<file path="src/rtl/song_play_ctrl.sv">
// Purpose : steps the note ROM through the selected song, times each note and mutes between notes.
// Latency : a button pulse takes effect on the next clock edge; each note takes 2 + note_len*BEAT_TICKS cycles.
// Backpr. : none; stop > song change > play/pause > normal sequencing when they coincide.
module song_play_ctrl #(
  parameter int BEAT_TICKS = 25_000_000,
  parameter int GAP_TICKS  = 1_000_000,
  parameter int NOTE_AW    = 8
) (
  input  logic               clk,
  input  logic               rst_n,
  input  logic [2:0]         song_sel,
  input  logic               play_btn,
  input  logic               stop_btn,
  input  logic [3:0]         note_len,
  output logic [2:0]         rom_song,
  output logic [NOTE_AW-1:0] note_addr,
  output logic               playing,
  output logic               mute,
  output logic               song_done
);

  localparam int TW = (BEAT_TICKS > 1) ? $clog2(BEAT_TICKS) : 1;
  localparam logic [TW-1:0] T_LAST = TW'(BEAT_TICKS - 1);
  localparam logic [TW-1:0] T_GAP  = TW'(BEAT_TICKS - GAP_TICKS - 1);

  typedef enum logic [2:0] {IDLE, FETCH, PLAY, GAP, PAUSE} state_t;

  state_t          state;
  state_t          ret_state;
  logic            fetch_cnt;
  logic [TW-1:0]   tick_cnt;
  logic [3:0]      beats_left;

  logic song_ok;
  logic song_chg;
  logic tick_end;
  logic gap_hit;
  logic last_addr;

  // Decode of the conditions shared by several transitions.
  assign song_ok   = (song_sel <= 3'd5);
  assign song_chg  = (state != IDLE) && song_ok && (song_sel != rom_song);
  assign tick_end  = (tick_cnt == T_LAST);
  assign gap_hit   = (beats_left == 4'd1) && (tick_cnt == T_GAP);
  assign last_addr = (note_addr == {NOTE_AW{1'b1}});

  // Sequencer: state, counters and registered outputs move together.
  // The tick counter keeps running through GAP, so the gap ends at the same
  // wrap point that would have ended the last beat.
  always_ff @(posedge clk or negedge rst_n) begin
    if (!rst_n) begin
      state      <= IDLE;
      ret_state  <= PLAY;
      fetch_cnt  <= 1'b0;
      tick_cnt   <= '0;
      beats_left <= '0;
      rom_song   <= '0;
      note_addr  <= '0;
      playing    <= 1'b0;
      mute       <= 1'b1;
      song_done  <= 1'b0;
    end else begin
      song_done <= 1'b0;
      if (state != IDLE && stop_btn) begin
        state     <= IDLE;
        note_addr <= '0;
        playing   <= 1'b0;
        mute      <= 1'b1;
      end else if (song_chg) begin
        rom_song  <= song_sel;
        note_addr <= '0;
        fetch_cnt <= 1'b0;
        state     <= FETCH;
        playing   <= 1'b1;
        mute      <= 1'b1;
      end else begin
        case (state)
          IDLE: begin
            if (play_btn) begin
              if (song_ok) rom_song <= song_sel;
              note_addr <= '0;
              fetch_cnt <= 1'b0;
              state     <= FETCH;
              playing   <= 1'b1;
              mute      <= 1'b1;
            end
          end
          FETCH: begin
            // First cycle presents the address; the ROM answers in the second.
            if (!fetch_cnt) begin
              fetch_cnt <= 1'b1;
            end else if (note_len == 4'd0) begin
              song_done <= 1'b1;
              note_addr <= '0;
              state     <= IDLE;
              playing   <= 1'b0;
            end else begin
              beats_left <= note_len;
              tick_cnt   <= '0;
              state      <= PLAY;
              mute       <= 1'b0;
            end
          end
          PLAY: begin
            // The cycle in which pause is pressed still counts as played time.
            if (tick_end && !gap_hit) begin
              tick_cnt   <= '0;
              beats_left <= beats_left - 4'd1;
            end else begin
              tick_cnt <= tick_cnt + 1'b1;
            end
            if (play_btn) begin
              state     <= PAUSE;
              ret_state <= gap_hit ? GAP : PLAY;
              mute      <= 1'b1;
            end else if (gap_hit) begin
              state <= GAP;
              mute  <= 1'b1;
            end
          end
          GAP: begin
            if (tick_end) begin
              if (last_addr) begin
                // No wrap: the address stays at the last note.
                song_done <= 1'b1;
                state     <= IDLE;
                playing   <= 1'b0;
              end else begin
                note_addr <= note_addr + 1'b1;
                fetch_cnt <= 1'b0;
                if (play_btn) begin
                  state     <= PAUSE;
                  ret_state <= FETCH;
                end else begin
                  state <= FETCH;
                end
              end
            end else begin
              tick_cnt <= tick_cnt + 1'b1;
              if (play_btn) begin
                state     <= PAUSE;
                ret_state <= GAP;
              end
            end
          end
          PAUSE: begin
            if (play_btn) begin
              state <= ret_state;
              mute  <= (ret_state != PLAY);
            end
          end
          default: begin
            state   <= IDLE;
            playing <= 1'b0;
            mute    <= 1'b1;
          end
        endcase
      end
    end
  end

endmodule
</file>
<file path="config.mk">
export PLATFORM = asap7
export DESIGN_NAME = song_play_ctrl
export DESIGN_NICKNAME = d
export VERILOG_FILES = /design/src/rtl/song_play_ctrl.sv
export SDC_FILE = /design/constraint.sdc
export NUM_CORES = 1
export LEC_CHECK = 0
export BUFFER_PORTS_ARGS = -buffer_cell BUFx2_ASAP7_75t_R
export CAP_MARGIN = 15
export CORE_ASPECT_RATIO = 2
export CORE_MARGIN = 1.2
export CORE_UTILIZATION = 40
export CORNER = WC
export CTS_CLUSTER_DIAMETER = 15
export DETAILED_ROUTE_END_ITERATION = 10
export PLACE_DENSITY = 0.66
export REMOVE_ABC_BUFFERS = 1
export SLEW_MARGIN = 25
export SYNTH_ARGS = -nofsm -noshare
export SYNTH_HDL_FRONTEND = slang
export SYNTH_SLANG_ARGS = --single-unit
</file>
<file path="constraint.sdc">
# times in ps, capacitances in fF
create_clock -name clk -period 730 [get_ports clk]
set_input_delay 109.5 -clock clk [delete_from_list [all_inputs] [get_ports clk]]
set_output_delay 109.5 -clock clk [all_outputs]
set_load 1 [all_outputs]
</file>
<file path="asap7_excerpts/config.mk">
# Excerpt of asap7/config.mk
# The design's config.mk overrides what is set with ?=.
export DONT_USE_CELLS          = *x1p*_ASAP7* *xp*_ASAP7*
export DONT_USE_CELLS          += SDF* ICG*
export PLACE_DENSITY ?= 0.60
export MIN_ROUTING_LAYER       ?= M2
export MIN_CLK_ROUTING_LAYER   ?= M4
export MAX_ROUTING_LAYER       ?= M7
</file>
<file path="asap7_excerpts/tech.lef">
# Excerpt of asap7/lef/asap7_tech_1x_201209.lef
LAYER M1
  TYPE ROUTING ;
  DIRECTION VERTICAL ;
  PITCH 0.036 ;
  WIDTH 0.018 ;
END M1
LAYER M2
  TYPE ROUTING ;
  DIRECTION HORIZONTAL ;
  WIDTH 0.018 ;
  PITCH 0.045 0.036 ;
END M2
LAYER M3
  TYPE ROUTING ;
  DIRECTION VERTICAL ;
  PITCH 0.036 ;
  WIDTH 0.018 ;
END M3
LAYER M4
  TYPE ROUTING ;
  DIRECTION HORIZONTAL ;
  PITCH 0.048 ;
  WIDTH 0.024 ;
END M4
LAYER M5
  TYPE ROUTING ;
  DIRECTION VERTICAL ;
  PITCH 0.048 ;
  WIDTH 0.024 ;
END M5
LAYER M6
  TYPE ROUTING ;
  DIRECTION HORIZONTAL ;
  PITCH 0.064 ;
  WIDTH 0.032 ;
END M6
LAYER M7
  TYPE ROUTING ;
  DIRECTION VERTICAL ;
  PITCH 0.064 ;
  WIDTH 0.032 ;
  TYPE ROUTING ;
  DIRECTION VERTICAL ;
END M7
# Excerpt of asap7/lef/asap7sc7p5t_28_R_1x_220121a.lef
SITE asap7sc7p5t
  CLASS CORE ;
  SIZE 0.054 BY 0.270 ;
END asap7sc7p5t
</file>
<file path="asap7_excerpts/setRC.tcl">
# Excerpt of asap7/setRC.tcl
# kohm/um and fF/um, for estimates until the routed wires are extracted.
set_layer_rc -layer M2 -resistance 4.62311E-02 -capacitance 1.84542E-01
set_layer_rc -layer M3 -resistance 3.63251E-02 -capacitance 1.53955E-01
set_layer_rc -layer M4 -resistance 2.03083E-02 -capacitance 1.89434E-01
set_layer_rc -layer M5 -resistance 1.93005E-02 -capacitance 1.71593E-01
set_layer_rc -layer M6 -resistance 1.18619E-02 -capacitance 1.76146E-01
set_layer_rc -layer M7 -resistance 1.25311E-02 -capacitance 1.47030E-01
set_wire_rc -signal -resistance 3.23151E-02 -capacitance 1.73323E-01
set_wire_rc -clock -resistance 5.13971E-02 -capacitance 1.44549E-01
</file>
<file path="asap7_excerpts/cells.lib">
/* Parts of the Liberty data used for synthesis and timing (excerpt, values as in the source).
   Cells: for some kinds of gate, the type with the most total area after synthesis of run 1. It
   also covers part of the worst setup path after layout of run 1. Delay tables are given for some
   arcs of that path, cut to the rows and columns near its slews and loads. Of an arc's conditions,
   only those that set its delay on the path are kept. All files have the units and conditions of
   the first. Everything else is left out. */
/* asap7/lib/NLDM/asap7sc7p5t_OA_RVT_SS_nldm_211120.lib.gz */
library (asap7sc7p5t_OA_RVT_SS_nldm_211120) {
  delay_model : table_lookup;
  capacitive_load_unit (1,ff);
  leakage_power_unit : "1pW";
  time_unit : "1ps";
  voltage_unit : "1V";
  nom_temperature : 100;
  nom_voltage : 0.63;
  operating_conditions (PVT_0P63V_100C) {
    process : 1;
    temperature : 100;
    voltage : 0.63;
  }
  lu_table_template (delay_template_7x7_x1) {
    variable_1 : input_net_transition;
    variable_2 : total_output_net_capacitance;
  }
  cell (OA211x2_ASAP7_75t_R) {
    area : 0.11664;
    pin (Y) {
      direction : output;
      function : "(A1 * B * C) + (A2 * B * C)";
      timing () {
        related_pin : "B";
        timing_sense : positive_unate;
        timing_type : combinational;
        when : "(A1 * !A2 * C)";
        cell_rise (delay_template_7x7_x1) {
          index_1 ("20, 40, 80");
          index_2 ("1.44, 2.88, 5.76");
          values ( \
            "42.9015, 49.4173, 60.3467", \
            "48.0849, 54.5806, 65.5004", \
            "56.939, 63.5229, 74.5486" \
          );
        }
      }
    }
    pin (A1) {
      direction : input;
      capacitance : 0.452518;
      rise_capacitance : 0.450054;
      fall_capacitance : 0.452518;
    }
    pin (A2) {
      direction : input;
      capacitance : 0.481403;
      rise_capacitance : 0.481403;
      fall_capacitance : 0.480953;
    }
    pin (B) {
      direction : input;
      capacitance : 0.364942;
      rise_capacitance : 0.364942;
      fall_capacitance : 0.359935;
    }
    pin (C) {
      direction : input;
      capacitance : 0.375156;
      rise_capacitance : 0.375156;
      fall_capacitance : 0.368269;
    }
  }
}
/* asap7/lib/NLDM/asap7sc7p5t_SEQ_RVT_SS_nldm_220123.lib */
library (asap7sc7p5t_SEQ_RVT_SS_nldm_220123) {
  cell (DFFASRHQNx1_ASAP7_75t_R) {
    area : 0.37908;
    leakage_power () {
      value : 4004.39;
    }
    pin (QN) {
      direction : output;
      function : "IQN";
    }
    pin (CLK) {
      direction : input;
      capacitance : 0.433982;
      rise_capacitance : 0.433982;
      fall_capacitance : 0.433396;
    }
    pin (D) {
      direction : input;
      capacitance : 0.527811;
      rise_capacitance : 0.527811;
      fall_capacitance : 0.521693;
    }
    pin (RESETN) {
      direction : input;
      capacitance : 0.704025;
      rise_capacitance : 0.704025;
      fall_capacitance : 0.701066;
    }
    pin (SETN) {
      direction : input;
      capacitance : 1.02641;
      rise_capacitance : 1.02641;
      fall_capacitance : 1.0259;
    }
    ff (IQN,IQNN) {
      clear : "!SETN";
      clocked_on : "CLK";
      next_state : "!D";
      preset : "!RESETN";
    }
  }
}
/* asap7/lib/NLDM/asap7sc7p5t_SIMPLE_RVT_SS_nldm_211120.lib.gz */
library (asap7sc7p5t_SIMPLE_RVT_SS_nldm_211120) {
  lu_table_template (delay_template_7x7_x1) {
    variable_1 : input_net_transition;
    variable_2 : total_output_net_capacitance;
  }
  cell (AND3x1_ASAP7_75t_R) {
    area : 0.08748;
    leakage_power () {
      value : 1507.8;
    }
    pin (Y) {
      direction : output;
      function : "(A * B * C)";
    }
    pin (A) {
      direction : input;
      capacitance : 0.548668;
      rise_capacitance : 0.547046;
      fall_capacitance : 0.548668;
    }
    pin (B) {
      direction : input;
      capacitance : 0.511133;
      rise_capacitance : 0.511133;
      fall_capacitance : 0.501984;
    }
    pin (C) {
      direction : input;
      capacitance : 0.510343;
      rise_capacitance : 0.510343;
      fall_capacitance : 0.499426;
    }
  }
  cell (NAND2x1_ASAP7_75t_R) {
    area : 0.08748;
    pin (Y) {
      direction : output;
      function : "(!A) + (!B)";
      timing () {
        related_pin : "B";
        timing_sense : negative_unate;
        timing_type : combinational;
        cell_rise (delay_template_7x7_x1) {
          index_1 ("20, 40");
          index_2 ("0.72, 1.44, 2.88");
          values ( \
            "17.548, 22.3197, 31.8669", \
            "23.1055, 29.3877, 39.2225" \
          );
        }
      }
    }
    pin (A) {
      direction : input;
      capacitance : 0.924899;
      rise_capacitance : 0.924899;
      fall_capacitance : 0.89242;
    }
    pin (B) {
      direction : input;
      capacitance : 0.924444;
      rise_capacitance : 0.924352;
      fall_capacitance : 0.924444;
    }
  }
  cell (OR3x1_ASAP7_75t_R) {
    area : 0.08748;
    leakage_power () {
      value : 1201.74;
    }
    pin (Y) {
      direction : output;
      function : "(A) + (B) + (C)";
      timing () {
        related_pin : "C";
        timing_sense : positive_unate;
        timing_type : combinational;
        cell_fall (delay_template_7x7_x1) {
          index_1 ("20, 40");
          index_2 ("1.44, 2.88, 5.76");
          values ( \
            "51.8108, 60.8392, 76.32", \
            "55.4759, 64.4735, 79.9924" \
          );
        }
      }
    }
    pin (A) {
      direction : input;
      capacitance : 0.549179;
      rise_capacitance : 0.549179;
      fall_capacitance : 0.548439;
    }
    pin (B) {
      direction : input;
      capacitance : 0.510903;
      rise_capacitance : 0.504309;
      fall_capacitance : 0.510903;
    }
    pin (C) {
      direction : input;
      capacitance : 0.511424;
      rise_capacitance : 0.50249;
      fall_capacitance : 0.511424;
    }
  }
  cell (XNOR2x2_ASAP7_75t_R) {
    area : 0.16038;
    pin (Y) {
      direction : output;
      function : "(A * B) + (!A * !B)";
      timing () {
        related_pin : "A";
        timing_sense : negative_unate;
        timing_type : combinational;
        when : "!B";
        cell_fall (delay_template_7x7_x1) {
          index_1 ("20, 40, 80");
          index_2 ("1.44, 2.88");
          values ( \
            "55.9613, 61.532", \
            "62.1239, 67.681", \
            "70.9354, 76.5282" \
          );
        }
      }
    }
    pin (A) {
      direction : input;
      capacitance : 0.902191;
      rise_capacitance : 0.901377;
      fall_capacitance : 0.902191;
    }
    pin (B) {
      direction : input;
      capacitance : 0.858791;
      rise_capacitance : 0.858791;
      fall_capacitance : 0.773648;
    }
  }
}
</file>
== After elaboration in Yosys (flattened, before gate mapping) ==
Cells that the tools add are included.
Word-level totals
  logic and storage cells: 144
  bits in registers: 50
  input bits: 11
  output and inout bits: 14
Cells by class
  order comparisons: 1
  reductions and logical operators: 27
  equality and inequality tests: 33
  $add $sub $neg: 3
  multiplexer cells: 68
  bitwise gates (word level): 2
Operators with widths (number)
  two-way mux 25 bit: 4
  case mux 25 bit (3 select lines): 1
  two-way mux 3 bit: 19
  two-way mux 8 bit: 7
  equality test 25 bit (second input constant): 2
  inequality test 4 bit (second input constant): 8
  AND reduction 6 bit: 5
  adder 25 x 1 -> 25 bit (second input constant): 1
  two-way mux 1 bit: 25
  case mux 8 bit (3 select lines): 1
  inequality test 3 bit (second input constant): 7
  case mux 3 bit (5 select lines): 1
  two-way mux 4 bit: 3
  inequality test 2 bit (second input constant): 5
  inequality test 5 bit (second input constant): 2
  AND reduction 5 bit: 2
  nonzero test 2 bit: 5
  adder 8 x 1 -> 8 bit (second input constant): 1
  equality test 8 bit (second input constant): 1
  case mux 4 bit (2 select lines): 1
  AND reduction 7 bit: 1
  equality test 3 x 2 -> 1 bit (second input constant): 2
  case mux 3 bit (2 select lines): 1
  nonzero test 3 bit: 2
  22 further kinds: 27

== Longest topological paths before layout ==
Gate-level depths: netlist of run 1.
  depth after elaboration: 7
  gate-level depth with buffers: 10
  gate-level depth less buffers: 7

== Worst setup path before layout of run 1 ==
OpenSTA, ideal clock, no wires.
  kind: register to register
  start: register tick_cnt[0]
  end: register tick_cnt[23]
  setup slack: 115.3 ps
  arrival time: 579.4 ps
  period minus slack after synthesis: 614.7 ps
  path buffers: 2
  cell stages (with the launch flop): 10
  data required time: 694.7 ps
  setup time: 35.3 ps
  path through: DFFASRHQNx1 -> BUFx6f -> OR4x2 -> OR5x1 -> BUFx3 -> OR4x1 -> OR3x1 -> OR4x1 -> NAND2x1 -> AND3x2
Between the ends
  word-level cells in the longest chain between the ends: 6
  elaborated cells between the ends (all ways): 11
  classes of those cells: 1 x add/sub; 3 x eq/ne; 3 x mux; 4 x reduce/logical
RTL lines
  from (decl): RTL line 31  | logic [TW-1:0] tick_cnt;
  from (signal assigned): RTL line 110  | tick_cnt <= tick_cnt + 1'b1;
  from (signal assigned): RTL line 139  | tick_cnt <= tick_cnt + 1'b1;
  parallel branches: the longest is 6 deep, another holds adder 25 x 1 -> 25 bit
Parallel ways; which one is timed is not known. The select of a mux whose other input is x is not followed.
A chain may end at the register's enable or synchronous reset.

== Worst setup path in the final report of run 1 ==
  start: register rom_song[1]
  end: register tick_cnt[7]
Between the ends
  word-level cells in the longest chain between the ends: 4
RTL lines
  from (decl): RTL line 15  | output logic [2:0] rom_song,
  from (signal assigned): RTL line 70  | rom_song <= song_sel;
  from (signal assigned): RTL line 80  | if (song_ok) rom_song <= song_sel;
  inequality test 3 bit: RTL line 42  | assign song_chg = (state != IDLE) && song_ok && (song_sel != rom_song);
  logical AND 1 bit: RTL line 42
  inverter 1 bit (no line)
  AND reduction 6 bit (no line)
Every way passes these cells.

== The excerpt's cells in the synthesized netlist of run 1 ==
Instances and area
  DFFASRHQNx1: number 49, total area 18.575 um^2
  AND3x1: number 26, total area 2.274 um^2
  OR3x1: number 25, total area 2.187 um^2
  NAND2x1: number 24, total area 2.100 um^2
  XNOR2x2: number 6, total area 0.962 um^2
  OA211x2: number 8, total area 0.933 um^2
  types not in the excerpt (34): number 209, total area 20.208 um^2
  all cells: number 347, total area 47.239 um^2

== Worst setup path after layout of run 1, arc by arc ==
With extracted wires. A load is pins plus wire; the timer also models wire resistance, so a delay can differ from the table's value at that load.
Launch
  kind: register to register
  launch clock arrival: 87.3 ps
Arcs
  DFFASRHQNx1: timing arc CLK->QN, edge in and out rise->rise, wire delay to the input 0.0 ps, slew at the input 47.1 ps, load capacitance 2.73 fF, cell delay 109.9 ps
  XNOR2x2: timing arc A->Y, edge in and out rise->fall, wire delay to the input 0.3 ps, slew at the input 60.6 ps, load capacitance 1.13 fF, cell delay 65.4 ps
  OA31x2: timing arc A3->Y, edge in and out fall->fall, wire delay to the input 0.1 ps, slew at the input 17.7 ps, load capacitance 4.31 fF, cell delay 49.1 ps
  OA21x2: timing arc A2->Y, edge in and out fall->fall, wire delay to the input 0.6 ps, slew at the input 36.3 ps, load capacitance 7.37 fF, cell delay 62.8 ps
  OR3x1: timing arc A->Y, edge in and out fall->fall, wire delay to the input 1.0 ps, slew at the input 48.8 ps, load capacitance 14.65 fF, cell delay 122.4 ps
  BUFx2: timing arc A->Y, edge in and out fall->fall, wire delay to the input 4.0 ps, slew at the input 166.1 ps, load capacitance 2.07 fF, cell delay 68.7 ps
  OR3x1: timing arc C->Y, edge in and out fall->fall, wire delay to the input 0.1 ps, slew at the input 24.5 ps, load capacitance 1.60 fF, cell delay 53.6 ps
  NAND2x1: timing arc B->Y, edge in and out fall->rise, wire delay to the input 0.1 ps, slew at the input 29.0 ps, load capacitance 0.49 fF, cell delay 18.3 ps
  OA211x2: timing arc B->Y, edge in and out rise->rise, wire delay to the input 0.0 ps, slew at the input 28.4 ps, load capacitance 0.63 fF, cell delay 41.4 ps
At the end point
  arrival time: 685.3 ps
  data required time: 791.1 ps
  setup slack: 105.7 ps

==> results of run 1 <==
cell usage after synthesis (8+ instances only):
master,n
AND2x2_ASAP7_75t_R,16
BUFx2_ASAP7_75t_R,14
OR3x1_ASAP7_75t_R,25
NOR2x1_ASAP7_75t_R,19
OAI21x1_ASAP7_75t_R,18
OA211x2_ASAP7_75t_R,8
INVx1_ASAP7_75t_R,32
AND3x1_ASAP7_75t_R,26
AOI21x1_ASAP7_75t_R,13
DFFASRHQNx1_ASAP7_75t_R,49
OA21x2_ASAP7_75t_R,9
OR4x1_ASAP7_75t_R,12
AO21x1_ASAP7_75t_R,16
NAND2x1_ASAP7_75t_R,24
final timing paths:
path	startpoint	to	slack, ps
worst max-delay path	rom_song[1]$_DFFE_PN0P_	tick_cnt[7]$_DFFE_PN0P_	106
worst min-delay path	rst_n	note_addr[5]$_DFFE_PN0P_	10
worst max register to register	rom_song[1]$_DFFE_PN0P_	tick_cnt[7]$_DFFE_PN0P_	106
worst min register to register	playing$_DFFE_PN0P_	playing$_DFFE_PN0P_	84
max in group asynchronous	rst_n	ret_state[1]$_DFFE_PN1P_	590
min in group clk	song_sel[0]	rom_song[0]$_DFFE_PN0P_	48
power groups by stage:
stage | logic, uW | registers [uW] | clock network (uW)
floorplan | 118 | 90.9 | 0
global placement | 145 | 90.7 | 0
detailed placement | 146 | 90.9 | 0
CTS | 147 | 89.5 | 34.0
global route | 155 | 90.7 | 36.3
finish | 148 | 89.2 | 33.6
layout make-up:
class                      count  share of cell area, %
clock buffer                   5                  0.941
timing repair buffer          38                   5.59
clock inverter                 3                  0.484
sequential                    49                   34.3
inverter                      34                   2.80
tap                          112                   6.02
multi-input combinational    240                   45.9
tie                           49                   3.95
logic make-up (layout without fill, tap and decap cells):
| group | Yosys count | in the layout | synth area share (%) |
|---|---|---|---|
| and+or+nand+nor | 152 | 152 | 30.2 |
| AOI/OAI and AO/OA | 77 | 77 | 18.8 |
| buffers and inverters | 57 | 80 | 7.90 |
| xor gates and xnor gates | 11 | 11 | 3.73 |
| other | 1 | 49 | 0.0926 |
| DFF | 49 | 49 | 39.3 |
metal layers:
metal	GRT usage, %	vias up
M7	0	-
M5	2.10	0
M4	1.31	23
M1	-	1294
M2	11.0	1877
M6	0	0
M3	16.6	105
metrics by stage:
stage	worst slack, ps	utilization, %
finish	106	47.1
global route	88.1	47.1
CTS	109	46.7
detailed placement	84.6	46.1
global placement	87.1	46.1
floorplan	74.2	-
sequential cells by signal, indices dropped and copies added (netlist names), 2 cells and up:
signal and count:
rom_song 3, tick_cnt 25, note_addr 8, ret_state 2, beats_left 4, state 3
worst max-delay path, stage by stage (launching register included):
cell and delay (ps):
DFFASRHQNx1_ASAP7_75t_R 110, XNOR2x2_ASAP7_75t_R 65, OA31x2_ASAP7_75t_R 49, OA21x2_ASAP7_75t_R 63
OR3x1_ASAP7_75t_R 122, BUFx2_ASAP7_75t_R 69, OR3x1_ASAP7_75t_R 54, NAND2x1_ASAP7_75t_R 18
OA211x2_ASAP7_75t_R 41
==> results.cfg, run 1 <==
[die]
io-pin-count = 25
fp-row-count = 56
core_area_um2 = 115
die_area_um2 = 179
fp.dieH_um = 17.8
die_w_um = 10.1
initial_core_util_pct = 41.0

[timing]
timing.max_slew.rel_slack_pct = 29.9
setup_total_negative_slack_ps = 0
rsz_0062_raised_after_global_routing = no
clock.fmax_mhz = 1600
setup-violations-final = 0
final_period_minus_worst_setup_slack_ps = 624
hold_ws_ps = 10.4
report.final.hold_viol_count = 0
worstMarginPinSlew_ps = 224
clock-skew-final_ps = 7.38
final_min_period_over_clock_period_pct = 85.5
slew_violations = 0

[route]
avgRoutedWirePerCell_um = 1.79
drc = 0
via_count = 3299
wl_m2_um = 295
drt-vias-per-instance = 6.22
m3WireLength_um = 586
routed_wire_length_um = 950
detail_route.first_pass.iterations = 3
drt_iter0_drc = 52
routed-wl-m4_um = 42
top_signal_layer_used = M5
post_route_antenna_net_violation_count = 0

[placed_design]
port-buffer-count = 24
place_congestion = 0.581
numPlacedInstances = 520
postPlaceCellArea_um2 = 53.0
dp_hpwl_um = 741

[cells_and_area]
mostFrequentLayoutCells = 49 x DFFASRHQNx1_ASAP7_75t_R, 49 x TIEHIx1_ASAP7_75t_R, 36 x BUFx2_ASAP7_75t_R
register_area_um2 = 18.6
multi_input_comb_area_um2 = 24.9
n_antenna_cell = 0
drive_above_1_share_pct = 26.1
post-route-cell-area_um2 = 54.2
fill_cells = 628
num-nets-final = 428
post_layout_nonfiller_instances = 530
area_growth_pct = 14.8

[synth]
yosys.area.top_type_share_pct = 39.3
yosysWarningCount = 1
yosys.area.top_type = DFFASRHQNx1_ASAP7_75t_R
post_synthesis_sequential_element_count = 49
syn-cell-area_um2 = 47.2
dominantRegCellSynth = DFFASRHQNx1_ASAP7_75t_R
synth.distinct_cells = 40
synth.area.top_cells = DFFASRHQNx1_ASAP7_75t_R 39%, AND3x1_ASAP7_75t_R 4.8%, OR3x1_ASAP7_75t_R 4.6%
postSynthAreaPerCell_um2 = 0.136
part_of_the_yosys_area_used_for_sequential_elements_pct = 39.3
post_synth_inst_count = 347
share_of_flip_flops_with_an_asynchronous_set_or_reset_pct = 100

[cts]
clock_tree_from_tritoncts = built
cts-root-buf = BUFx4_ASAP7_75t_R
cts_buffer_depth = 2
cts.reportedPaths.clkPinSlew_ps = 47
post_cts_resized = 0
cts_setup_buffers = 0
ctsHtreeMaxLevel = 2
numClockSinks = 49
ctsHoldBuffers = 0
cts_made_buffers = 5
worst_skew_pair.late_latency_ps = 87

[worst_setup_path]
crit_path_start_kind = flip-flop
timing.critical_path.fanout_max = 20
worst_setup_path_end_kind = flip-flop
reg2reg_depth = 8
worst-endpoint-required_ps = 791
worstPathArrival_ps = 685
critical_path_class = reg2reg

[power_and_ir_drop]
power-per-cell-area_mw_per_mm2 = 4990
power.switching_fraction_pct = 44.8
p_leak_uw = 0.526
cellInternalPower_uw = 149
post-layout-total-power_uw = 270
pwr-share-clk_pct = 12.4
switching_power_summed_over_all_nets_uw = 121
max-vdd-ir-drop_uv = 1220
power.share.sequential_pct = 33.0
proportion_of_power_drawn_by_combinational_gates_pct = 54.6

[run_status]
run_status = finished clean

[worst_hold_path]
holdCritPathClass = in2async

[global_routing]
grt_pass1_wl_mm = 1.54
groute.usage.overall_pct = 6.55
grt_pass1_vias = 3301
grt_max_degree = 32
gr-total-overflow = 0

[flow_run]
drv_cap = 0
No activity file was read; power rests on OpenSTA's default activity.
==> run 2, diff against run 1 <==
--- a/config.mk
+++ b/config.mk
@@ -8,7 +8,6 @@
 export BUFFER_PORTS_ARGS = -buffer_cell BUFx2_ASAP7_75t_R
 export CAP_MARGIN = 15
 export CORE_ASPECT_RATIO = 2
-export CORE_MARGIN = 1.2
 export CORE_UTILIZATION = 40
 export CORNER = WC
 export CTS_CLUSTER_DIAMETER = 15
==> results.cfg, run 2 (same netlist as run 1, synthesis figures left out) <==
[route]
routed_wire_length_um = 923
m3WireLength_um = 576
post_route_antenna_net_violation_count = 0
detail_route.first_pass.iterations = 4
drt_iter0_drc = 46
wl_m2_um = 274
avgRoutedWirePerCell_um = 1.74
routed-wl-m4_um = 44
drt-vias-per-instance = 6.19
via_count = 3283
drc = 0

[global_routing]
gr-total-overflow = 0
grt_max_degree = 30
grt_pass1_wl_mm = 1.53
grt_pass1_vias = 3288
groute.usage.overall_pct = 7.17

[cts]
cts_setup_buffers = 0
worst_skew_pair.late_latency_ps = 86
cts_made_buffers = 5
cts_buffer_depth = 2
numClockSinks = 49
cts-root-buf = BUFx4_ASAP7_75t_R
cts.reportedPaths.clkPinSlew_ps = 44
ctsHtreeMaxLevel = 2
ctsHoldBuffers = 0
post_cts_resized = 0
clock_tree_from_tritoncts = built

[cells_and_area]
fill_cells = 644
max_reg_flops = 25
num-nets-final = 428
largest_register = tick_cnt
n_antenna_cell = 0
area_growth_pct = 14.7
mostFrequentLayoutCells = 49 x DFFASRHQNx1_ASAP7_75t_R, 49 x TIEHIx1_ASAP7_75t_R, 38 x BUFx2_ASAP7_75t_R
post-route-cell-area_um2 = 54.2
drive_above_1_share_pct = 26.1
post_layout_nonfiller_instances = 530
top_regs = tick_cnt (25), note_addr (8), beats_left (4)

[placed_design]
postPlaceCellArea_um2 = 53.2
numPlacedInstances = 522
port-buffer-count = 24
place_congestion = 0.569
dp_hpwl_um = 736

[timing]
clock-skew-final_ps = 7.15
slew_violations = 0
final_period_minus_worst_setup_slack_ps = 623
worstMarginPinSlew_ps = 222
timing.max_slew.rel_slack_pct = 30.6
setup_total_negative_slack_ps = 0
rsz_0062_raised_after_global_routing = no
final_min_period_over_clock_period_pct = 85.3
setup-violations-final = 0
clock.fmax_mhz = 1610
report.final.hold_viol_count = 0

[power_and_ir_drop]
p_leak_uw = 0.525
power-per-cell-area_mw_per_mm2 = 5080
max-vdd-ir-drop_uv = 1450

[worst_setup_path]
r2r-end = note_addr[7]$_DFFE_PN0P_
critical_path_class = reg2reg
crit_path_start_kind = flip-flop
register_to_register_setup_slack_ps = 107
timing.critical_path.fanout_max = 8
worst_setup_path_end_kind = flip-flop
worst-endpoint-required_ps = 811
worstPathArrival_ps = 704
reg2reg_from = tick_cnt[1]$_DFFE_PN0P_
worstSetupStartpoint = tick_cnt[1]$_DFFE_PN0P_
reg2reg_depth = 7

[die]
initial_core_util_pct = 41.0
io-pin-count = 25
core_area_um2 = 115
die_area_um2 = 168
fp-row-count = 56
fp.dieH_um = 17.4
die_w_um = 9.68

[flow_run]
drv_cap = 0

[run_status]
run_status = finished clean

[worst_hold_path]
holdCritPathClass = in2async
## run 2: cell types whose count changed in the layout (fill, tap and decap cells not counted)
| cell | before | now |
|---|---|---|
| BUFx10_ASAP7_75t_R | 2 | 1 |
| BUFx2_ASAP7_75t_R | 36 | 38 |
| BUFx8_ASAP7_75t_R | 0 | 1 |
| INVx3_ASAP7_75t_R | 1 | 0 |
| INVx4_ASAP7_75t_R | 1 | 0 |
## run 2: stage by stage
stage	hold WS, ps	power [uW]	util [%]	setup WS, ps
floorplan	66.7	209	-	74.2
detailed placement	85.3	238	46.2	83.0
CTS	50.9	277	47.0	104
finish	52.6	275	47.0	107
global placement	84.1	236	46.2	90.8
global route	47.2	287	47.0	87.0
## run 2: layout make-up
cell class	count	area (um^2)	area share (%)
timing repair buffer	38	2.77	5.11
clock inverter	1	0.102	0.188
clock buffer	7	0.889	1.64
multi-input combinational	240	24.9	46.0
tie	49	2.14	3.96
tap	112	3.27	6.03
sequential	49	18.6	34.3
inverter	34	1.52	2.80
## run 2: worst max-delay path by stage
stage / endpoint / slack, ps
floorplan: beats_left[2]$_DFFE_PN0P_ / 74
global placement: tick_cnt[7]$_DFFE_PN0P_ / 91
detailed placement: tick_cnt[7]$_DFFE_PN0P_ / 83
CTS: note_addr[7]$_DFFE_PN0P_ / 104
global route: note_addr[7]$_DFFE_PN0P_ / 87
finish: note_addr[7]$_DFFE_PN0P_ / 107
## run 2: critical path, cell delays in order (launching register included)
cell	delay [ps]
DFFASRHQNx1_ASAP7_75t_R	120
OR4x2_ASAP7_75t_R	93
OR3x1_ASAP7_75t_R	63
OR5x1_ASAP7_75t_R	113
OR2x6_ASAP7_75t_R	59
AOI21x1_ASAP7_75t_R	78
OAI21x1_ASAP7_75t_R	35
AO32x1_ASAP7_75t_R	52
## run 2: routing by layer
metal	vias up	share of wire, %	global-route usage, %
M5	0	3.0	2.12
M2	1852	30	12.8
M7	-	0	0
M6	0	0	0
M1	1294	-	-
M3	114	62	17.7
M4	23	4.8	1.41
## run 2: report_power, final
group | internal (uW) | switching (uW) | total, uW
clock network | 18.5 | 20.4 | 38.9
registers | 69.6 | 19.5 | 89.1
logic | 67.7 | 79.3 | 147
==> run 3, diff against run 2 <==
--- a/config.mk
+++ b/config.mk
@@ -12,9 +12,9 @@
 export CORNER = WC
 export CTS_CLUSTER_DIAMETER = 15
 export DETAILED_ROUTE_END_ITERATION = 10
-export PLACE_DENSITY = 0.66
+export PLACE_DENSITY = 0.68
 export REMOVE_ABC_BUFFERS = 1
-export SLEW_MARGIN = 25
+export SLEW_MARGIN = 20
 export SYNTH_ARGS = -nofsm -noshare
 export SYNTH_HDL_FRONTEND = slang
 export SYNTH_SLANG_ARGS = --single-unit
==> constraint.sdc (replaced) <==
# times in ps, capacitances in fF
create_clock -name clk -period 570 [get_ports clk]
set_input_delay 85.5 -clock clk [delete_from_list [all_inputs] [get_ports clk]]
set_output_delay 85.5 -clock clk [all_outputs]
set_load 1 [all_outputs]
==> results.cfg, run 3 (same netlist as run 1, synthesis figures left out) <==
[worst_setup_path]
timing.critical_path.fanout_max = 25
critical-path-top-cell-by-count = OR3x1_ASAP7_75t_R
max_stage_delay_ps = 139
worst_setup_path_end_kind = flip-flop
crit_path_start_kind = flip-flop
worst-endpoint-required_ps = 627
critical_path_class = reg2reg
timing.critical_path.slowest_stage_cell = DFFASRHQNx1_ASAP7_75t_R
crit_family = simple AND/OR/NAND/NOR gates
worstPathArrival_ps = 607
worstPathCellList = NAND2x1 > OR3x1 > NAND3x1 > OR3x1 > BUFx6f > OR4x1 > XOR2x2 > AND2x2
worst-path-buf-inv = 1

[cts]
cts.reportedPaths.clkPinSlew_ps = 41
clock_tree_from_tritoncts = built
post_cts_resized = 0
cts_setup_buffers = 0
ctsHtreeMaxLevel = 2
cts_buffer_depth = 2
cts-root-buf = BUFx4_ASAP7_75t_R
numClockSinks = 49
cts_made_buffers = 5
ctsHoldBuffers = 0
worst_skew_pair.late_latency_ps = 85

[global_routing]
groute.usage.overall_pct = 7.34
gr-total-overflow = 0
grt_pass1_vias = 3420
grt_max_degree = 32
grt_pass1_wl_mm = 1.56

[timing]
clock-skew-final_ps = 6.02
report.final.hold_viol_count = 0
setup-violations-final = 0
post-route-worst-setup-slack_ps = 20.1
rsz_0062_raised_after_global_routing = no
timing.max_slew.rel_slack_pct = 32.3
worstMarginPinSlew_ps = 217
final_period_minus_worst_setup_slack_ps = 550
clock.fmax_mhz = 1820
slew_violations = 0
final_min_period_over_clock_period_pct = 96.5

[placed_design]
port-buffer-count = 24
postPlaceCellArea_um2 = 54.8
place_congestion = 0.573
numPlacedInstances = 542
dp_hpwl_um = 758
dp_worst_setup_slack_ps = 26.2

[cells_and_area]
num-nets-final = 448
post_layout_nonfiller_instances = 550
top_regs = tick_cnt (25), note_addr (8), beats_left (4)
mostFrequentLayoutCells = 55 x BUFx2_ASAP7_75t_R, 49 x DFFASRHQNx1_ASAP7_75t_R, 49 x TIEHIx1_ASAP7_75t_R
area_growth_pct = 17.8
post-route-cell-area_um2 = 55.6
drive_above_1_share_pct = 29.5
fill_cells = 641
max_reg_flops = 25
n_antenna_cell = 0
layout_commonest_cell = BUFx2_ASAP7_75t_R
largest_register = tick_cnt
post-route-util_pct = 48.3

[die]
die_w_um = 9.68
fp.dieH_um = 17.4
die_area_um2 = 168
initial_core_util_pct = 41.0
io-pin-count = 25
fp-row-count = 56
core_area_um2 = 115

[power_and_ir_drop]
p_leak_uw = 0.553
max-vdd-ir-drop_uv = 1840
power-per-cell-area_mw_per_mm2 = 6470

[worst_hold_path]
holdCritPathClass = in2reg

[route]
drc = 0
post_route_antenna_net_violation_count = 0
drt-vias-per-instance = 6.14
routed_wire_length_um = 953
via_count = 3379
drt_iter0_drc = 53
avgRoutedWirePerCell_um = 1.73
detail_route.first_pass.iterations = 3

[flow_run]
drv_cap = 0

[run_status]
run_status = finished clean
-- run 3: area by class of cell --
class                   count  area, um^2  share of cell area (%)
well taps                 112        3.27                    5.87
repair buffers             58        4.40                    7.91
clock inverters             1      0.0729                   0.131
flip-flops and latches     49        18.6                    33.4
inverters                  34        1.52                    2.73
multi-input cells         240        24.9                    44.8
tie cells                  49        2.14                    3.85
clock buffers               7       0.758                    1.36
-- run 3: power by group --
part | internal [uW] | switching [uW] | leakage, uW
logic | 95.5 | 107 | 0.440
clock network | 19.0 | 25.2 | 0.0136
registers | 89.1 | 23.2 | 0.0997
total | 204 | 156 | 0.553
-- run 3: final timing paths --
kind	cells after the start	startpoint	end	slack, ps
worst min-delay path	3	note_len[2]	beats_left[2]$_DFFE_PN0P_	29
min in group asynchronous	1	rst_n	note_addr[5]$_DFFE_PN0P_	34
max in group asynchronous	2	rst_n	tick_cnt[11]$_DFFE_PN0P_	382
worst max register to register	8	state[2]$_DFFE_PN0P_	tick_cnt[18]$_DFFE_PN0P_	20
worst min register to register	1	playing$_DFFE_PN0P_	playing$_DFFE_PN0P_	83
worst max-delay path	8	state[2]$_DFFE_PN0P_	tick_cnt[18]$_DFFE_PN0P_	20
-- run 3: worst register-to-register path, delay by kind of cell, from the launching register on --
kind / cells / stage delay (ps)
simple gates: 6 / 286
buf+inv: 1 / 42
xor+xnor: 1 / 56
flops: 1 / 139
-- run 3: layer usage --
| metal | GRT usage, % | vias up | routed length, um |
|---|---|---|---|
| M7 | 0 | - | 0 |
| M6 | 0 | 0 | 0 |
| M5 | 2.31 | 0 | 29 |
| M4 | 1.31 | 29 | 40 |
| M3 | 18.5 | 107 | 594 |
| M2 | 12.6 | 1909 | 289 |
| M1 | - | 1334 | - |
-- run 3: through the flow --
| stage | setup TNS, ps | total power, uW | hold slack [ps] |
|---|---|---|---|
| 2_1_floorplan | -1830 | 267 | 42.7 |
| 3_3_place_gp | 0 | 313 | 83.3 |
| 3_5_place_dp | 0 | 316 | 84.8 |
| 4_1_cts | 0 | 360 | 27.5 |
| 5_1_grt | 0 | 374 | 26.9 |
| 6_report | 0 | 360 | 29.4 |
